## src/rtl/unified_mem_arbiter_pkg.sv

```systemverilog
// Shared types for the unified memory arbiter: FSM states, grant owner, latency counter width.
package unified_mem_arbiter_pkg;

  typedef enum logic [1:0] {IDLE, WAIT, RESP} state_t;

  typedef enum logic {OWN_IF, OWN_DM} owner_t;

  localparam int LAT_W = 4;

endpackage

```

## src/rtl/mem_arb_grant.sv

```systemverilog
// Grant decision for the unified memory: data first, except when the fetch side has waited
// through STARVE_LIMIT consecutive data grants. Combinational grant, registered streak.
module mem_arb_grant #(
  parameter int STARVE_LIMIT = 4
) (
  input  logic clk,
  input  logic rst,
  input  logic arb_en,
  input  logic if_req,
  input  logic dm_req,
  output logic grant_if,
  output logic grant_dm
);
  import unified_mem_arbiter_pkg::*;

  localparam int SW = (STARVE_LIMIT < 1) ? 1 : $clog2(STARVE_LIMIT + 1);
  localparam logic [SW-1:0] LIMIT = SW'(STARVE_LIMIT);

  logic [SW-1:0] streak;
  logic          starve;

  always_comb begin
    starve   = (STARVE_LIMIT != 0) && (streak == LIMIT) && if_req;
    grant_dm = arb_en && dm_req && !starve;
    grant_if = arb_en && if_req && !grant_dm;
  end

  // Streak only counts data grants that actually made a fetch wait.
  always_ff @(posedge clk or posedge rst) begin
    if (rst) begin
      streak <= '0;
    end else if (grant_if) begin
      streak <= '0;
    end else if (grant_dm) begin
      if (!if_req)
        streak <= '0;
      else if (streak != LIMIT)
        streak <= streak + 1'b1;
    end
  end

endmodule

```

## src/rtl/unified_mem_arbiter.sv

```systemverilog
// Shares one single-port memory between instruction fetch and load/store, one access per
// MEM_LAT+3 cycles; requesters see stall until their one-cycle valid pulse.
module unified_mem_arbiter #(
  parameter int ADDR_W       = 32,
  parameter int DATA_W       = 32,
  parameter int MEM_LAT      = 1,
  parameter int STARVE_LIMIT = 4
) (
  input  logic              clk,
  input  logic              rst,
  input  logic              if_req,
  input  logic [ADDR_W-1:0] if_addr,
  output logic [DATA_W-1:0] if_rdata,
  output logic              if_valid,
  output logic              if_stall,
  input  logic              dm_req,
  input  logic              dm_we,
  input  logic [ADDR_W-1:0] dm_addr,
  input  logic [DATA_W-1:0] dm_wdata,
  output logic [DATA_W-1:0] dm_rdata,
  output logic              dm_valid,
  output logic              dm_stall,
  output logic              mem_en,
  output logic              mem_we,
  output logic [ADDR_W-1:0] mem_addr,
  output logic [DATA_W-1:0] mem_wdata,
  input  logic [DATA_W-1:0] mem_rdata
);
  import unified_mem_arbiter_pkg::*;

  state_t           state;
  owner_t           owner;
  logic [LAT_W-1:0] lat_cnt;
  logic             arb_en;
  logic             grant_if;
  logic             grant_dm;

  assign arb_en   = (state == IDLE);
  assign if_stall = if_req & ~if_valid;
  assign dm_stall = dm_req & ~dm_valid;

  mem_arb_grant #(
    .STARVE_LIMIT(STARVE_LIMIT)
  ) u_grant (
    .clk      (clk),
    .rst      (rst),
    .arb_en   (arb_en),
    .if_req   (if_req),
    .dm_req   (dm_req),
    .grant_if (grant_if),
    .grant_dm (grant_dm)
  );

  always_ff @(posedge clk or posedge rst) begin
    if (rst) begin
      state     <= IDLE;
      owner     <= OWN_IF;
      lat_cnt   <= '0;
      mem_en    <= 1'b0;
      mem_we    <= 1'b0;
      mem_addr  <= '0;
      mem_wdata <= '0;
      if_rdata  <= '0;
      dm_rdata  <= '0;
      if_valid  <= 1'b0;
      dm_valid  <= 1'b0;
    end else begin
      mem_en   <= 1'b0;
      if_valid <= 1'b0;
      dm_valid <= 1'b0;
      case (state)
        IDLE: begin
          if (grant_dm) begin
            state     <= WAIT;
            owner     <= OWN_DM;
            mem_en    <= 1'b1;
            mem_we    <= dm_we;
            mem_addr  <= dm_addr;
            mem_wdata <= dm_wdata;
            lat_cnt   <= LAT_W'(MEM_LAT);
          end else if (grant_if) begin
            state     <= WAIT;
            owner     <= OWN_IF;
            mem_en    <= 1'b1;
            mem_we    <= 1'b0;
            mem_addr  <= if_addr;
            mem_wdata <= '0;
            lat_cnt   <= LAT_W'(MEM_LAT);
          end
        end
        WAIT: begin
          // Counter reaches zero in the cycle mem_rdata is valid.
          if (lat_cnt == '0) begin
            state <= RESP;
            if (owner == OWN_DM) begin
              dm_valid <= 1'b1;
              if (!mem_we)
                dm_rdata <= mem_rdata;
            end else begin
              if_valid <= 1'b1;
              if_rdata <= mem_rdata;
            end
          end else begin
            lat_cnt <= lat_cnt - 1'b1;
          end
        end
        RESP:    state <= IDLE;
        default: state <= IDLE;
      endcase
    end
  end

endmodule

```

## config.mk

```make
export PLATFORM = asap7
export DESIGN_NAME = unified_mem_arbiter
export DESIGN_NICKNAME = d
export VERILOG_FILES = /design/src/rtl/unified_mem_arbiter_pkg.sv /design/src/rtl/mem_arb_grant.sv /design/src/rtl/unified_mem_arbiter.sv
export SDC_FILE = /design/constraint.sdc
export NUM_CORES = 1
export LEC_CHECK = 0
export CORE_MARGIN = 1
export CORE_UTILIZATION = 40
export CORNER = TC
export DETAILED_ROUTE_END_ITERATION = 6
export DONT_BUFFER_PORTS = 1
export PLACE_DENSITY_LB_ADDON = 0.1
export SYNTH_ARGS = -nofsm -noshare
export SYNTH_HDL_FRONTEND = slang
export SYNTH_HIERARCHICAL = 1
export SYNTH_MINIMUM_KEEP_SIZE = 0
export SYNTH_SLANG_ARGS = --single-unit
```

## constraint.sdc

```tcl
# times in ps, capacitances in fF
create_clock -name clk -period 1220 [get_ports clk]
set_input_delay 244 -clock clk [delete_from_list [all_inputs] [get_ports clk]]
set_output_delay 244 -clock clk [all_outputs]
set_load 5 [all_outputs]
```

==> impl_metrics.env <==
export IMPL_syn_area_per_cell_um2=0.146
export IMPL_routed_wl_mm=2.16
export IMPL_synth_warnings=33
export IMPL_fin_crit_ps=516
export IMPL_fmax_ghz=1.94
export IMPL_powerDensity_mw_per_mm2=6900
export IMPL_fin_skew_ps=6.81
export IMPL_rows=57
export IMPL_worst_slew_pin_slew_ps=255
export IMPL_diodes=0
export IMPL_crit_chain="AND2x2"
export IMPL_port_buffers=0
export IMPL_crit_fanout=8
export IMPL_cts_tree="built"
export IMPL_tns_ps=0
export IMPL_pwr_share_seq=0.351
export IMPL_timing_rr_start="state[1]$_DFFE_PP0P_"
export IMPL_switchingPower_mw=0.333
export IMPL_dp_hpwl_mm=1.52
export IMPL_drt_iter0_markers=180
export IMPL_min_delay_start="mem_addr[11]$_DFFE_PP0P_"
export IMPL_wire_per_inst_um=2.37
export IMPL_drive_above_1_share=0.277
export IMPL_grt_max_degree=99
export IMPL_grt_pass1_wl_mm=3.23
export IMPL_die_w_um=17.5
export IMPL_clockPowerShare=0.180
export IMPL_ctsResizeCount=0
export IMPL_crit_path_end_kind="primary output"
export IMPL_status="completed"
export IMPL_path_buf_inv=0
export IMPL_via_per_inst=6.82
export IMPL_p_int_mw=0.419
export IMPL_fillCellCount=1252
export IMPL_htreeDepth=4
export IMPL_drv_cap=0
export IMPL_drcViolationCount=0
export IMPL_start_util=0.405
export IMPL_max_slew_margin=0.204
export IMPL_worst_r2r_endpoint="mem_wdata[28]$_DFFE_PP0P_"
export IMPL_die_area_um2=308
export IMPL_crit_slowest_cell="AND2x2"
export IMPL_synth_distinct_cells=31
export IMPL_postLayoutCoreUtil=0.457
export IMPL_cpPeakStageDelay_ps=27
export IMPL_clockBufferDepth=2
export IMPL_start_kind="input pin"
export IMPL_crit_family="simple AND/OR/NAND/NOR gates"
export IMPL_ys_seq_elements=142
export IMPL_swShare=0.443
export IMPL_setup_slack_ps=704
export IMPL_cp_data_required_time_ps=976
export IMPL_cts_hold_buf=0
export IMPL_nets=919
export IMPL_combinationalPowerShare=0.469
export IMPL_slew_viol_final=0
export IMPL_post_cts_setup_buffer_count=0
export IMPL_cts_root_buf="BUFx4"
export IMPL_ant_nets=0
export IMPL_cp_arrival_ps=272
export IMPL_leakage_nw=67.8
export IMPL_dr_total_vias=6227
export IMPL_track_usage=0.0836
export IMPL_gp_congestion=0.547
export IMPL_min_path_type="register to register"
export IMPL_ioPinCount=267
export IMPL_gr_total_overflow=0
export IMPL_synth_seq_area_share=0.557
export IMPL_first_pass_iters=5
export IMPL_core_area_um2=239
export IMPL_placement_setup_worst_slack_ps=704
export IMPL_min_to="mem_addr[11]$_DFFE_PP0P_"
export IMPL_vdd_drop_max_mv=1.93
export IMPL_die_h_um=17.5
export IMPL_period_share=0.423
export IMPL_hold_depth=1
export IMPL_setup_viol_count_final=0
export IMPL_grt_pass1_vias=5860
export IMPL_clock_latency_ps=84
export IMPL_syn_to_final_growth_pct=13.0
export IMPL_rsz0062_at_grt="no"
export IMPL_synth_area_um2=96.6
export IMPL_cts_made_buffers=17
export IMPL_hold_viol_final=0
export IMPL_rr_worst_depth=5
export IMPL_path_clk_slew_ps=16
export IMPL_synth_cells=661
export IMPL_cts_sinks=142
export IMPL_rrSetupSlack_ps=786
export IMPL_criticalPathCategory="input pin to primary output"
-- cell type report --
class | instances | area (um^2) | area share
flip-flops and latches | 142 | 53.8 | 0.493
multi-input cells | 303 | 31.3 | 0.287
clock buffers | 19 | 3.75 | 0.0343
inverters | 177 | 7.89 | 0.0723
tie cells | 142 | 6.21 | 0.0569
repair buffers | 3 | 0.321 | 0.00294
well taps | 114 | 3.32 | 0.0305
clock inverters | 13 | 2.49 | 0.0229
-- synth_stat cells, drive strengths merged --
cell | instances | area share
AND3 | 5 | 0.0045
OR5 | 2 | 0.0026
AO21 | 6 | 0.0057
NAND2 | 38 | 0.035
OA22 | 1 | 0.0015
BUF | 37 | 0.037
INV | 177 | 0.081
OA211 | 34 | 0.041
DFFASRHQN | 142 | 0.56
AO32 | 35 | 0.042
AOI21 | 34 | 0.041
OR3 | 1 | 0.00091
OA21 | 68 | 0.072
AND4 | 3 | 0.0036
AND5 | 1 | 0.0030
TIEHI | 2 | 0.00091
OAI21 | 5 | 0.0060
OR2 | 64 | 0.059
AND2 | 6 | 0.0060
-- worst max path at each step --
| stage | depth (start not counted) | startpoint | endpoint |
|---|---|---|---|
| finish | 1 | if_req | if_stall |
| global route | 1 | if_req | if_stall |
| CTS | 1 | if_req | if_stall |
| detailed placement | 1 | if_req | if_stall |
| global placement | 1 | if_req | if_stall |
| floorplan | 1 | rst | dm_rdata[0]$_DFFE_PP0P_ |
-- cell usage in the layout, fill, tap and decap left out, types with 2 or more instances in the layout --
cell	synthesis	routed
AND2x2	5	5
AND3x1	5	5
AND4x2	3	3
AO21x1	4	4
AO21x2	2	2
AO32x1	35	35
AOI21x1	34	34
BUFx10	0	17
BUFx3	3	2
CKINVDCx5p33	0	4
DFFASRHQNx1	142	142
INVx1	173	172
INVx2	2	2
INVx3	1	2
INVx4	1	3
INVx5	0	2
INVx6	0	3
NAND2x1	37	37
OA211x2	34	34
OA21x2	68	68
OAI21x1	5	5
OR2x2	62	62
OR2x4	2	2
TIEHIx1	2	142
-- routing by layer --
metal,vias to the layer above,track usage,wire length [um]
M1,2195,-,-
M3,469,0.153,954
M6,0,0,0
M4,174,0.0486,282
M7,-,0,0
M5,0,0.0402,188
M2,3389,0.176,739
-- metrics by stage --
step | cells | hold slack, ps | instance area [um^2] | power, mW
after floorplan | 801 | 56.0 | 103 | 0.600
after CTS | 913 | 57.8 | 109 | 0.757
after detailed placement | 881 | 58.0 | 103 | 0.622
final | 913 | 57.5 | 109 | 0.752
after global placement | 881 | 57.8 | 103 | 0.618
after global routing | 913 | 59.1 | 109 | 0.777
-- power by group through the flow --
stage               Combinational (mW)  Clock, mW  Sequential [mW]
floorplan                        0.336          0            0.265
global placement                 0.351          0            0.267
detailed placement               0.355          0            0.268
CTS                              0.355      0.137            0.265
global route                     0.368      0.142            0.268
finish                           0.353      0.135            0.264
-- worst register-to-register path: cells and delay by family, from the launching register on --
kind            cells  stage delay (ps)
compound gates      3              184
simple gates        1               57
buf+inv             1               84
flops               1               88
-- sequential cells by signal, summed over array words and instances (netlist names) --
| register | cells |
|---|---|
| if_valid | 1 |
| mem_addr | 32 |
| if_rdata | 32 |
| lat_cnt | 4 |
| state | 2 |
| mem_wdata | 32 |
| mem_we | 1 |
| owner | 1 |
| dm_rdata | 32 |
| mem_en | 1 |
| dm_valid | 1 |
| u_grant/streak | 3 |
-- logic make-up (layout without fill, tap and decap cells) --
| family | after synthesis | after routing | share of synthesized area |
|---|---|---|---|
| buffers and inverters | 214 | 212 | 0.118 |
| AOI/OAI and AO/OA | 183 | 183 | 0.210 |
| DFF | 142 | 142 | 0.557 |
| and+or+nand+nor | 120 | 120 | 0.114 |
| other | 2 | 142 | 0.000906 |
Note: power is estimated with default switching activity, not from simulation.
